File: src/rtl/hack_rom_loader_if.sv
// Byte-stream input from the UART receiver and word-write port into instruction ROM.
// The loader is the master of the ROM write port and consumes the receive strobe.
interface hack_rom_loader_if;
    logic [7:0]  RX_DATA;
    logic        RX_VALID;
    logic        WR_EN;
    logic [15:0] WR_ADDR;
    logic [15:0] WR_DATA;

    modport master (
        input  RX_DATA,
        input  RX_VALID,
        output WR_EN,
        output WR_ADDR,
        output WR_DATA
    );

    modport slave (
        output RX_DATA,
        output RX_VALID,
        input  WR_EN,
        input  WR_ADDR,
        input  WR_DATA
    );
endinterface

File: src/rtl/hack_rom_loader.sv
// UART bootloader: parses SYNC/COUNT/words/CHECKSUM frames and writes Hack words into ROM
// while holding the CPU in reset until a load completes with a good checksum.
module hack_rom_loader #(
    parameter logic [7:0] SYNC_BYTE      = 8'hA5,
    parameter int         MAX_WORDS      = 32768,
    parameter int         TIMEOUT_CYCLES = 1_000_000
) (
    input  logic               CLK_100MHz,
    input  logic               RESET,
    hack_rom_loader_if.master  bus,
    output logic               CPU_HOLD,
    output logic               BUSY,
    output logic               DONE,
    output logic               ERROR,
    output logic [15:0]        LOADED_WORDS
);
    localparam int          TMO_W       = $clog2(TIMEOUT_CYCLES + 1);
    localparam logic [16:0] MAX_WORDS_W = 17'(MAX_WORDS);

    typedef enum logic [2:0] {
        S_IDLE, S_CNT_HI, S_CNT_LO, S_DATA_HI, S_DATA_LO, S_CHECK, S_DONE, S_ERR
    } state_t;

    state_t             state_r, state_s;
    logic [TMO_W-1:0]   tmo_r;
    logic [7:0]         sum_r, cnt_hi_r, data_hi_r;
    logic [15:0]        count_r, word_idx_r, loaded_r;
    logic               wr_en_r, cpu_hold_r, busy_r, done_r, error_r;
    logic [15:0]        wr_addr_r, wr_data_r;

    logic               sync_s, tmo_hit_s, accept_s;
    logic [15:0]        count_s, word_s, idx_inc_s;
    logic [7:0]         sum_add_s;
    logic               wr_en_s, cpu_hold_s, busy_s, done_s, error_s;
    logic [15:0]        wr_addr_s, wr_data_s;

    function automatic logic in_frame(input state_t s);
        return (s == S_CNT_HI) || (s == S_CNT_LO) || (s == S_DATA_HI) ||
               (s == S_DATA_LO) || (s == S_CHECK);
    endfunction

    assign sync_s    = bus.RX_VALID && (bus.RX_DATA == SYNC_BYTE);
    assign tmo_hit_s = in_frame(state_r) && (tmo_r == TMO_W'(TIMEOUT_CYCLES));
    // An expiring timeout wins over a byte arriving in the same cycle.
    assign accept_s  = bus.RX_VALID && !tmo_hit_s;
    assign count_s   = {cnt_hi_r, bus.RX_DATA};
    assign word_s    = {data_hi_r, bus.RX_DATA};
    assign idx_inc_s = word_idx_r + 16'd1;
    assign sum_add_s = sum_r + bus.RX_DATA;

    // State register
    always_ff @(posedge CLK_100MHz) begin
        if (RESET) begin
            state_r <= S_IDLE;
        end else begin
            state_r <= state_s;
        end
    end

    // Next-state decode
    always_comb begin
        state_s = state_r;
        if (tmo_hit_s) begin
            state_s = S_ERR;
        end else begin
            case (state_r)
                S_IDLE, S_ERR: state_s = sync_s ? S_CNT_HI : state_r;
                S_CNT_HI:      state_s = accept_s ? S_CNT_LO : S_CNT_HI;
                S_CNT_LO: begin
                    if (!accept_s) begin
                        state_s = S_CNT_LO;
                    end else if ({1'b0, count_s} > MAX_WORDS_W) begin
                        state_s = S_ERR;
                    end else if (count_s == 16'd0) begin
                        state_s = S_CHECK;
                    end else begin
                        state_s = S_DATA_HI;
                    end
                end
                S_DATA_HI:     state_s = accept_s ? S_DATA_LO : S_DATA_HI;
                S_DATA_LO: begin
                    if (!accept_s) begin
                        state_s = S_DATA_LO;
                    end else if (idx_inc_s == count_r) begin
                        state_s = S_CHECK;
                    end else begin
                        state_s = S_DATA_HI;
                    end
                end
                S_CHECK: begin
                    if (!accept_s) begin
                        state_s = S_CHECK;
                    end else if (sum_add_s == 8'h00) begin
                        state_s = S_DONE;
                    end else begin
                        state_s = S_ERR;
                    end
                end
                S_DONE:        state_s = S_IDLE;
                default:       state_s = S_IDLE;
            endcase
        end
    end

    // Output decode from the upcoming state so registered outputs line up with it
    always_comb begin
        wr_en_s    = (state_r == S_DATA_LO) && accept_s;
        wr_addr_s  = wr_en_s ? word_idx_r : wr_addr_r;
        wr_data_s  = wr_en_s ? word_s : wr_data_r;
        cpu_hold_s = in_frame(state_s) || (state_s == S_ERR);
        busy_s     = in_frame(state_s);
        done_s     = (state_s == S_DONE);
        error_s    = (state_s == S_ERR);
    end

    // Frame datapath, timeout counter and output registers
    always_ff @(posedge CLK_100MHz) begin
        if (RESET) begin
            tmo_r      <= '0;
            sum_r      <= 8'h00;
            cnt_hi_r   <= 8'h00;
            data_hi_r  <= 8'h00;
            count_r    <= 16'd0;
            word_idx_r <= 16'd0;
            loaded_r   <= 16'd0;
            wr_en_r    <= 1'b0;
            wr_addr_r  <= 16'd0;
            wr_data_r  <= 16'd0;
            cpu_hold_r <= 1'b0;
            busy_r     <= 1'b0;
            done_r     <= 1'b0;
            error_r    <= 1'b0;
        end else begin
            tmo_r      <= (in_frame(state_s) && !bus.RX_VALID) ? tmo_r + TMO_W'(1) : '0;
            wr_en_r    <= wr_en_s;
            wr_addr_r  <= wr_addr_s;
            wr_data_r  <= wr_data_s;
            cpu_hold_r <= cpu_hold_s;
            busy_r     <= busy_s;
            done_r     <= done_s;
            error_r    <= error_s;
            case (state_r)
                S_IDLE, S_ERR: begin
                    if (sync_s) begin
                        sum_r      <= 8'h00;
                        word_idx_r <= 16'd0;
                        loaded_r   <= 16'd0;
                    end
                end
                S_CNT_HI: begin
                    if (accept_s) begin
                        cnt_hi_r <= bus.RX_DATA;
                        sum_r    <= sum_add_s;
                    end
                end
                S_CNT_LO: begin
                    if (accept_s) begin
                        count_r <= count_s;
                        sum_r   <= sum_add_s;
                    end
                end
                S_DATA_HI: begin
                    if (accept_s) begin
                        data_hi_r <= bus.RX_DATA;
                        sum_r     <= sum_add_s;
                    end
                end
                S_DATA_LO: begin
                    if (accept_s) begin
                        word_idx_r <= idx_inc_s;
                        loaded_r   <= loaded_r + 16'd1;
                        sum_r      <= sum_add_s;
                    end
                end
                default: begin
                end
            endcase
        end
    end

    assign bus.WR_EN     = wr_en_r;
    assign bus.WR_ADDR   = wr_addr_r;
    assign bus.WR_DATA   = wr_data_r;
    assign CPU_HOLD      = cpu_hold_r;
    assign BUSY          = busy_r;
    assign DONE          = done_r;
    assign ERROR         = error_r;
    assign LOADED_WORDS  = loaded_r;
endmodule
File: src/flat_wrapper.sv
// flat-port wrapper written by rule: the top's interface ports become plain ports
module hack_rom_loader_flat 
#(
    parameter logic [7:0] SYNC_BYTE      = 8'hA5,
    parameter int         MAX_WORDS      = 32768,
    parameter int         TIMEOUT_CYCLES = 1_000_000
)
  (CLK_100MHz, RESET, CPU_HOLD, BUSY, DONE, ERROR, LOADED_WORDS, bus_RX_DATA, bus_RX_VALID, bus_WR_EN, bus_WR_ADDR, bus_WR_DATA);
  hack_rom_loader_if bus_i ();
  input  logic CLK_100MHz;
  input  logic RESET;
  output logic CPU_HOLD;
  output logic BUSY;
  output logic DONE;
  output logic ERROR;
  output logic [15:0] LOADED_WORDS;
  input wire logic [$bits(bus_i.RX_DATA)-1:0] bus_RX_DATA;
  input wire logic [$bits(bus_i.RX_VALID)-1:0] bus_RX_VALID;
  output wire logic [$bits(bus_i.WR_EN)-1:0] bus_WR_EN;
  output wire logic [$bits(bus_i.WR_ADDR)-1:0] bus_WR_ADDR;
  output wire logic [$bits(bus_i.WR_DATA)-1:0] bus_WR_DATA;
  assign bus_i.RX_DATA = bus_RX_DATA;
  assign bus_i.RX_VALID = bus_RX_VALID;
  assign bus_WR_EN = bus_i.WR_EN;
  assign bus_WR_ADDR = bus_i.WR_ADDR;
  assign bus_WR_DATA = bus_i.WR_DATA;
  hack_rom_loader #(.SYNC_BYTE(SYNC_BYTE), .MAX_WORDS(MAX_WORDS), .TIMEOUT_CYCLES(TIMEOUT_CYCLES)) u_core (.CLK_100MHz(CLK_100MHz), .RESET(RESET), .bus(bus_i), .CPU_HOLD(CPU_HOLD), .BUSY(BUSY), .DONE(DONE), .ERROR(ERROR), .LOADED_WORDS(LOADED_WORDS));
endmodule
File: config.mk
export PLATFORM = ihp-sg13g2
export DESIGN_NAME = hack_rom_loader_flat
export DESIGN_NICKNAME = d
export VERILOG_FILES = /design/src/rtl/hack_rom_loader_if.sv /design/src/rtl/hack_rom_loader.sv /design/src/flat_wrapper.sv
export SDC_FILE = /design/constraint.sdc
export NUM_CORES = 1
export LEC_CHECK = 0
export BUFFER_PORTS_ARGS = -buffer_cell sg13g2_buf_4
export CAP_MARGIN = 20
export CELL_PAD_IN_SITES_DETAIL_PLACEMENT = 1
export CELL_PAD_IN_SITES_GLOBAL_PLACEMENT = 2
export CORE_MARGIN = 20
export CORE_UTILIZATION = 36
export DETAILED_ROUTE_END_ITERATION = 16
export PLACE_DENSITY = 0.78
export SLEW_MARGIN = 20
export SYNTH_ARGS = -nofsm -noshare
export SYNTH_HDL_FRONTEND = slang
export SYNTH_SLANG_ARGS = --single-unit
File: constraint.sdc
create_clock -name CLK_100MHz -period 3.1 [get_ports CLK_100MHz]
set_input_delay 0.93 -clock CLK_100MHz [delete_from_list [all_inputs] [get_ports CLK_100MHz]]
set_output_delay 0.93 -clock CLK_100MHz [all_outputs]
set_load 0.01 [all_outputs]
==> results_dict.tcl, run 1 <==
set metrics [dict create \
    die_h_um 232 \
    grt_pass1_wl_um 42000 \
    synth_compound_area_share_pct 9.27 \
    dr.pass1.iters 4 \
    maxCapViolCount 0 \
    ios 64 \
    antenna_found_initial 0 \
    end_kind "flip-flop" \
    setup_tns_ns 0 \
    cp.arrival_ns 2.76 \
    relSlewSlack_pct 87.6 \
    synth_simple_gate_area_share_pct 25.5 \
    fmax_mhz 396 \
    htreeDepth 5 \
    grt_overflow 0 \
    wl_per_cell_um 24.4 \
    postCtsSetupRepairBufs 0 \
    post-dp-hpwl_um 19600 \
    grt_pass1_vias 6401 \
    die_area_sq_um 54000 \
    final_max_slew_viol_count 0 \
    final.setup_skew_ns 0.0183 \
    synthMuxAreaShare_pct 4.49 \
    vdd_ir_drop_max_uv 5680 \
    dp_slack_ns 0.231 \
    setup_ws_ns 0.575 \
    yosysWarnings 1 \
    path_clk_slew_ns 0.02 \
    syn_inst 818 \
    fanout_violations 1 \
    clock_sinks 132 \
    cts-root-buf "buf_8" \
    outcome "finished with violations" \
    violations "max-fanout violations" \
    hp-class "flip-flop to flip-flop" \
    hold_viol 0 \
    rsz0062_at_grt "false" \
    nNetsFinal 1062 \
    mostFrequentLayoutCells "132 x dfrbpq_1, 132 x tiehi, 98 x nand2_1" \
    taps 0 \
    rows 50 \
    wl_um 25700 \
    pwr_density_cell_nw_per_um2 276 \
    power.leakage_nw 1240 \
    grt_max_degree 17 \
    gp_congestion 0.497 \
    fin_crit_ns 2.52 \
    drive_gt1_share_pct 13.2 \
    drc_errors 0 \
    synth_cell_types 34 \
    path_class "input port to flip-flop" \
    start_kind "input port" \
    setup_viol 0 \
    ant_nets 0 \
    path_max_fanout 8 \
    antenna_cells 0 \
    viasPerCell 5.54 \
    clk_path_buf_depth 3 \
    tritoncts "built" \
    drtIter0Drc 202 \
    synth_top_area_share_pct 48.5 \
    syn_area_sq_um 13300 \
    holdBufCountCts 0 \
    insertion_delay_ns 0.37 \
    ys_seq_area_share_pct 48.5 \
    crit_required_ns 3.33 \
    floorplan.initialDensity_pct 36.7 \
    yosys.area.top_type "dfrbpq_1" \
    finalCritPeriodShare_pct 81.4 \
    grt_usage_pct 6.56 \
    ctsResizeCount 0 \
    synth-seq-cells 132 \
    core_sq_um 36300 \
    port_buffers 63 \
    avgSynthCellArea_sq_um 16.3 \
    synth_comb_area_leader "simple AND/OR/NAND/NOR gates" \
    vias 5832 \
    yosys.area_share.xor_xnor_pct 6.54 \
    fp.dieW_um 232 \
    ys_top_cells_by_area "dfrbpq_1 49%, nand2_1 5.3%, a21oi_1 4.8%" \
    areaGrowthSynthToFinish_pct 23.8 \
    tightest_slew_ns 0.310 \
    power_w 0.00455 \
    numCtsBuffers 49 \
]
[state kept, by name (all words and copies together), names as in the netlist]
name,cells
u_core.state_r,3
u_core.data_hi_r,8
u_core.bus.WR_ADDR,16
u_core.CPU_HOLD,1
u_core.tmo_r,20
u_core.bus.WR_DATA,16
u_core.BUSY,1
u_core.bus.WR_EN,1
u_core.count_r,16
u_core.ERROR,1
u_core.sum_r,8
u_core.word_idx_r,16
u_core.LOADED_WORDS,16
u_core.cnt_hi_r,8
u_core.DONE,1
[synth_stat cells (all sizes together)]
cell,n
a21o,6
a21oi,72
a221oi,6
a22oi,7
and2,54
and3,10
and4,14
buf,69
dfrbpq,132
inv,19
mux2,33
nand2,98
nand2b,12
nand3,23
nand3b,7
nand4,17
nor2,84
nor2b,14
nor3,14
nor4,11
o21ai,37
or2,8
or3,9
or4,1
tiehi,1
xnor2,32
xor2,28
[layer usage]
metal   wire length, um  vias to the layer above  track usage [%]  part of all wire [%]
Metal1                -                     3189                -                     -
Metal2            13800                     2595             16.2                    54
Metal3            11500                       48             10.6                    45
Metal4              334                        0           0.0484                   1.3
Metal5                0                        -                0                     0
[stage by stage]
step           instances  util, %  hold slack (ns)  instance area [sq um]
2_1_floorplan        949        -            0.273                  14300
3_3_place_gp        1000     41.3            0.290                  15000
3_5_place_dp        1000     41.3            0.295                  15000
4_1_cts             1053     45.5            0.302                  16500
5_1_grt             1053     45.5            0.312                  16500
6_report            1053     45.5            0.296                  16500
[final cells by class]
class / count / area, sq um
fill: 2493 / 19800
multi-input combinational: 597 / 6110
inverter: 19 / 103
clock buffer: 49 / 1500
tie: 132 / 958
sequential: 132 / 6470
timing repair buffer: 120 / 1330
clock inverter: 4 / 21.8
[path summary, 6_finish.rpt]
check                              from               endpoint  slack, ns  depth (start not counted)
hold reg to reg   u_core.bus.WR_ADDR[6]  u_core.bus.WR_ADDR[6]       0.30                          2
hold / removal    u_core.bus.WR_ADDR[6]  u_core.bus.WR_ADDR[6]       0.30                          2
setup / recovery         bus_RX_DATA[1]            u_core.DONE       0.58                         11
setup reg to reg   u_core.word_idx_r[2]        u_core.tmo_r[6]       0.66                         11
[critical path, cell delays in order]
cell	delay, ns
buf_4	0.07
buf_1	0.19
nor2_1	0.11
or3_1	0.19
a21oi_1	0.20
nor4_1	0.11
nor3_1	0.26
xnor2_1	0.16
nand4_1	0.13
o21ai_1	0.26
nor2b_1	0.15
[kinds of logic after synthesis]
kind of cell    after synthesis
compound gates              128
simple gates                376
flops                       132
other cells                   1
xor+xnor                     60
mux                          33
buf+inv                      88
[power by group]
part           total (W)  switching, W  internal, W
Sequential       0.00231   0.000000231      0.00231
Clock            0.00217      0.000634      0.00153
Combinational  0.0000736     0.0000546    0.0000189
Total            0.00455      0.000689      0.00386
(Power assumes the default switching activity.)
==> run 2, diff against run 1 <==
Settings changed: ABC_AREA set to 1, CORE_UTILIZATION 36 to 35, PLACE_DENSITY 0.78 to 0.81.
Clock period 3.1 ns to 2.12 ns, I/O delays scaled along.
==> results_dict.tcl, run 2 <==
set metrics [dict create \
    synth_comb_area_leader "simple AND/OR/NAND/NOR gates" \
    p_seq_share_pct 46.7 \
    vias 5853 \
    power_switching_share_pct 20.6 \
    synth_simple_gate_area_share_pct 20.4 \
    numCtsBuffers 49 \
    htreeDepth 5 \
    die_h_um 227 \
    yosys.area_share.xor_xnor_pct 5.84 \
    synth_cell_types 31 \
    path_max_fanout 8 \
    fin_hold_ws_ns 0.287 \
    path_clk_slew_ns 0.02 \
    regMostFlops "u_core.tmo_r" \
    die_area_sq_um 51300 \
    relSlewSlack_pct 89.9 \
    final_common_cell "buf_1" \
    wl_metal3_um 11000 \
    drc_errors 0 \
    outcome "finished with violations" \
    drtIter0Drc 172 \
    metal2_length_um 14300 \
    port_buffers 63 \
    wl_per_cell_um 21.9 \
    cp.arrival_ns 2.59 \
    p_comb_share_pct 14.5 \
    final_area_sq_um 16900 \
    power.leakage_nw 1050 \
    post-dp-hpwl_um 19000 \
    end_kind "flip-flop" \
    fin_crit_ns 2.35 \
    drive_gt1_share_pct 18.4 \
    largest_reg_flops 20 \
    holdBufCountCts 0 \
    rsz0062_at_grt "true" \
    synth_top_area_share_pct 53.1 \
    synthMuxAreaShare_pct 0 \
    fmax_mhz 426 \
    avgSynthCellArea_sq_um 15.6 \
    metal4WireLength_um 173 \
    grt_overflow 0 \
    mostFrequentLayoutCells "157 x buf_1, 132 x tiehi, 129 x dfrbpq_1" \
    cts-root-buf "buf_8" \
    ys_seq_area_share_pct 53.1 \
    stdcell_count 1168 \
    fanout_violations 1 \
    setup_tns_ns -4.83 \
    maxCapViolCount 0 \
    insertion_delay_ns 0.37 \
    hold_viol 0 \
    fp.dieW_um 227 \
    pwr-share-clk_pct 38.8 \
    syn_inst 781 \
    grt_pass1_wl_um 40300 \
    start_kind "flip-flop" \
    final_max_slew_viol_count 0 \
    synthTopCellsByCount "132 x dfrbpq_1, 105 x inv_1, 101 x nand2_1, 81 x a21oi_1, 68 x o21ai_1" \
    clk_path_buf_depth 3 \
    final.setup_skew_ns 0.00608 \
    synth-seq-cells 132 \
    wl_um 25600 \
    path_class "flip-flop to flip-flop" \
    nNetsFinal 1177 \
    netSwitchingPower_w 0.00168 \
    rows 48 \
    pwr_density_cell_nw_per_um2 486 \
    setup_viol 24 \
    synth_ff_type "dfrbpq_1" \
    crit_required_ns 2.36 \
    viasPerCell 5.01 \
    core_sq_um 33800 \
    power.internal_w 0.00650 \
    synth.most_common_cell "dfrbpq_1" \
    synth_compound_area_share_pct 12.9 \
    dr.pass1.iters 4 \
    yosysWarnings 1 \
    final_core_util_pct 49.9 \
    antenna_cells 0 \
    placedCellCount 1091 \
    grt_usage_pct 6.72 \
    grt_pass1_vias 6334 \
    hp-class "flip-flop to flip-flop" \
    violations "max-fanout violations, negative setup slack" \
    gp_congestion 0.506 \
    setup_ws_ns -0.227 \
    tritoncts "built" \
    ys_top_cells_by_area "dfrbpq_1 53%, a21oi_1 6.0%, nand2_1 6.0%" \
    placed_area_sq_um 14900 \
    taps 0 \
    ios 64 \
    tightest_slew_ns 0.252 \
    ant_nets 0 \
    yosys.area.top_type "dfrbpq_1" \
    floorplan.initialDensity_pct 36.1 \
    antenna_found_initial 0 \
    finalCritPeriodShare_pct 111 \
    areaGrowthSynthToFinish_pct 38.3 \
    reg2reg_slack_ns -0.23 \
    vdd_ir_drop_max_uv 7380 \
    syn_area_sq_um 12200 \
    grt_max_degree 17 \
    clock_sinks 132 \
]
==> run 2: cell types whose count changed after synthesis, sizes merged, moves of 10 or more <==
cell / change
o21ai: +31
and2: -53
nor2b: +19
a21oi: +10
nor3: +16
buf: -32
and4: -14
mux2: -33
nor2: -20
inv: +88
==> run 2: worst paths after layout <==
kind | startpoint | end | cells after the start
setup / recovery | u_core.word_idx_r[0] | u_core.tmo_r[10] | 22
hold / removal | u_core.bus.WR_ADDR[5] | u_core.bus.WR_ADDR[5] | 2
hold reg to reg | u_core.bus.WR_ADDR[5] | u_core.bus.WR_ADDR[5] | 2
setup reg to reg | u_core.word_idx_r[0] | u_core.tmo_r[10] | 22
==> run 2: layer usage <==
layer   part of all wire (%)  vias to the layer above  global-route usage (%)
Metal3                    43                       43                    10.7
Metal5                     0                        -                       0
Metal2                    56                     2530                    16.8
Metal1                     -                     3280                       -
Metal4                  0.68                        0                       0
==> run 2: area by class of cell <==
class	instances	area, sq um
clock inverters	4	21.8
tie cells	132	958
inverters	107	593
multi-input cells	504	4920
clock buffers	49	1500
flip-flops and latches	132	6470
fillers	2353	16900
repair buffers	240	2390
==> run 2: cells by family after synthesis <==
logic type,after synthesis
AND/OR/NAND/NOR,287
AO/OA/AOI/OAI,168
buffers and inverters,144
flip-flops,132
XOR/XNOR,49
other,1
==> run 2: critical path, stage by stage (launching register included) <==
cell and delay, ns:
dfrbpq_2 0.19, nand3_1 0.13, nor3_2 0.14, nand4_1 0.11, buf_2 0.12, nor3_2 0.12, nand3_1 0.15, buf_2 0.12
buf_1 0.08, nor2_2 0.05, nand2_2 0.05, nand2_2 0.04, xnor2_1 0.09, nor2b_2 0.13, nand3_1 0.08, buf_4 0.10
nand2_2 0.05, nand2_2 0.08, nand2_2 0.05, nand3_1 0.10, buf_8 0.12, buf_16 0.08, nor2b_2 0.04
==> run 2: power by group through the flow <==
stage	sequential (W)	clock (W)	combinational [W]
2_1_floorplan	0.00384	0	0.000643
3_3_place_gp	0.00385	0	0.00104
3_5_place_dp	0.00385	0	0.00105
4_1_cts	0.00383	0.00322	0.00112
5_1_grt	0.00385	0.00335	0.00133
6_report	0.00383	0.00317	0.00119
==> run 2: metrics by stage <==
| step | setup slack, ns | total power [W] |
|---|---|---|
| 6_report | -0.227 | 0.00819 |
| 5_1_grt | -0.419 | 0.00852 |
| 4_1_cts | -0.167 | 0.00816 |
| 3_5_place_dp | -0.284 | 0.00491 |
| 3_3_place_gp | -0.226 | 0.00489 |
| 2_1_floorplan | -0.0186 | 0.00448 |
==> run 2: repair_timing <==
item | in CTS | in global routing
setup endpoints to repair | 25 | 69
gates resized for setup | 10 | 31
setup buffers | 10 | 16
pin swaps | 9 | 19
endpoints found under the hold margin | 0 | 0
==> run 3, diff against run 2 <==
Settings changed: SLEW_MARGIN 20 to not set.
Clock period 2.12 ns to 2.1 ns, I/O delays scaled along.
==> results_dict.tcl, run 3 (synthesis gave the netlist of run 2 again) <==
set metrics [dict create \
    finalCritPeriodShare_pct 115 \
    tritoncts "built" \
    reg2regPathDepth 20 \
    hp-class "flip-flop to flip-flop" \
    grt_overflow 0 \
    path_clk_slew_ns 0.03 \
    setup_tns_ns -7.16 \
    viasPerCell 4.99 \
    power.leakage_nw 1050 \
    grt_usage_pct 6.91 \
    final_max_slew_viol_count 0 \
    grt_pass1_vias 6522 \
    slowest_stage "dfrbpq_1" \
    maxCapViolCount 0 \
    hold_depth 2 \
    start_kind "flip-flop" \
    largest_reg_flops 20 \
    end_kind "flip-flop" \
    dr.pass1.iters 4 \
    path_delay_family "simple AND/OR/NAND/NOR gates" \
    r2r_end "u_core.tmo_r[13]" \
    grt_max_degree 17 \
    hp-start "u_core.bus.WR_DATA[10]" \
    path_max_fanout 8 \
    areaGrowthSynthToFinish_pct 39.3 \
    die_area_sq_um 51300 \
    final.setup_skew_ns 0.00814 \
    cp_cell_sequence "nand3_1 > nor3_2 > nand4_1 > buf_2 > nor3_2 > nand3_1 > nor3_2 > buf_2 > xnor2_1 > buf_1 > xor2_1 > nand3_1 > buf_4 > nand2_2 > a21oi_2 > nand2_2 > nand3_1 > buf_8 > buf_16 > nor2b_2" \
    multi_input_area_sq_um 4890 \
    numCtsBuffers 49 \
    antenna_found_initial 0 \
    tightest_slew_ns 0.222 \
    port_buffers 63 \
    nNetsFinal 1195 \
    ios 64 \
    floorplan.initialDensity_pct 36.1 \
    path_class "flip-flop to flip-flop" \
    startpoint "u_core.word_idx_r[0]" \
    hold_end "u_core.bus.WR_DATA[10]" \
    pwr_density_cell_nw_per_um2 487 \
    post-dp-hpwl_um 19100 \
    path_buf_inv 6 \
    violations "max-fanout violations, negative setup slack" \
    htreeDepth 5 \
    ant_nets 0 \
    grt_pass1_wl_um 41600 \
    core_sq_um 33800 \
    setup_viol 27 \
    reg2reg_slack_ns -0.32 \
    gp_congestion 0.503 \
    die_h_um 227 \
    drtIter0Drc 186 \
    wl_um 25600 \
    r2r-start "u_core.word_idx_r[0]" \
    relSlewSlack_pct 91.1 \
    outcome "finished with violations" \
    drc_errors 0 \
    fillers 2340 \
    dp_slack_ns -0.330 \
    taps 0 \
    register_area_sq_um 6470 \
    vias 5916 \
    wl_per_cell_um 21.6 \
    vdd_ir_drop_max_uv 8010 \
    fp.dieW_um 227 \
    rows 48 \
    fanout_violations 1 \
    clock_sinks 132 \
    cpMostUsedCell "nand3_1" \
    drive_gt1_share_pct 17.2 \
    clk_path_buf_depth 3 \
    cp.arrival_ns 2.67 \
    regMostFlops "u_core.tmo_r" \
    insertion_delay_ns 0.37 \
    final_common_cell "buf_1" \
    crit_required_ns 2.35 \
    holdBufCountCts 0 \
    cts-root-buf "buf_8" \
    fmax_mhz 412 \
    hold_viol 0 \
    critPathMaxStageDelay_ns 0.18 \
    antenna_cells 0 \
    fin_crit_ns 2.42 \
    mostFrequentLayoutCells "175 x buf_1, 132 x tiehi, 130 x dfrbpq_1" \
    rsz0062_at_grt "true" \
    setup_ws_ns -0.324 \
]
==> run 3: stage by stage <==
stage	instances	power [W]	area [sq um]	util [%]	hold slack [ns]
global placement	1101	0.00495	15000	44.4	0.281
detailed placement	1101	0.00498	15000	44.4	0.282
CTS	1187	0.00831	16900	50.1	0.289
floorplan	912	0.00452	13200	-	0.279
global route	1186	0.00861	17000	50.2	0.302
finish	1186	0.00828	17000	50.2	0.286
==> run 3: per-layer routing <==
layer	up-vias	routed length, um	global-route usage, %	share of wire [%]
Metal4	2	127	0	0.50
Metal1	3321	-	-	-
Metal5	-	3	0	0.012
Metal2	2558	14600	17.8	57
Metal3	35	10900	10.7	42
==> run 3: layout make-up <==
type	instances	share of cell area, %
Sequential cell	132	38.1
Multi-Input combinational cell	504	28.8
Timing Repair Buffer	258	15.0
Clock buffer	49	8.86
Tie cell	132	5.64
Inverter	107	3.47
Clock inverter	4	0.128
==> run 3: how the worst max path moves through the flow <==
stage / to / slack [ns] / cells after the start
CTS: u_core.word_idx_r[15] / -0.22 / 24
finish: u_core.tmo_r[13] / -0.32 / 20
detailed placement: u_core.tmo_r[18] / -0.33 / 18
floorplan: u_core.tmo_r[0] / -0.03 / 24
global route: u_core.tmo_r[13] / -0.53 / 22
global placement: u_core.tmo_r[18] / -0.26 / 21
==> run 3: tightest hold or removal path, cell delays in order, from the launching register on <==
cell      delay (ns)
dfrbpq_1        0.17
inv_1           0.03
a21oi_1         0.05
==> run 3: power breakdown <==
part	internal (W)	switching (W)	total, W
clock	0.00226	0.000934	0.00320
combinational	0.000573	0.000649	0.00122
sequential	0.00375	0.000104	0.00386
total	0.00659	0.00169	0.00828
==> run 3: what timing repair did <==
action,4_1_cts,5_1_grt
pin swaps,6,16
setup buffers,36,12
endpoints found under the setup margin,25,42
resized for setup,15,12
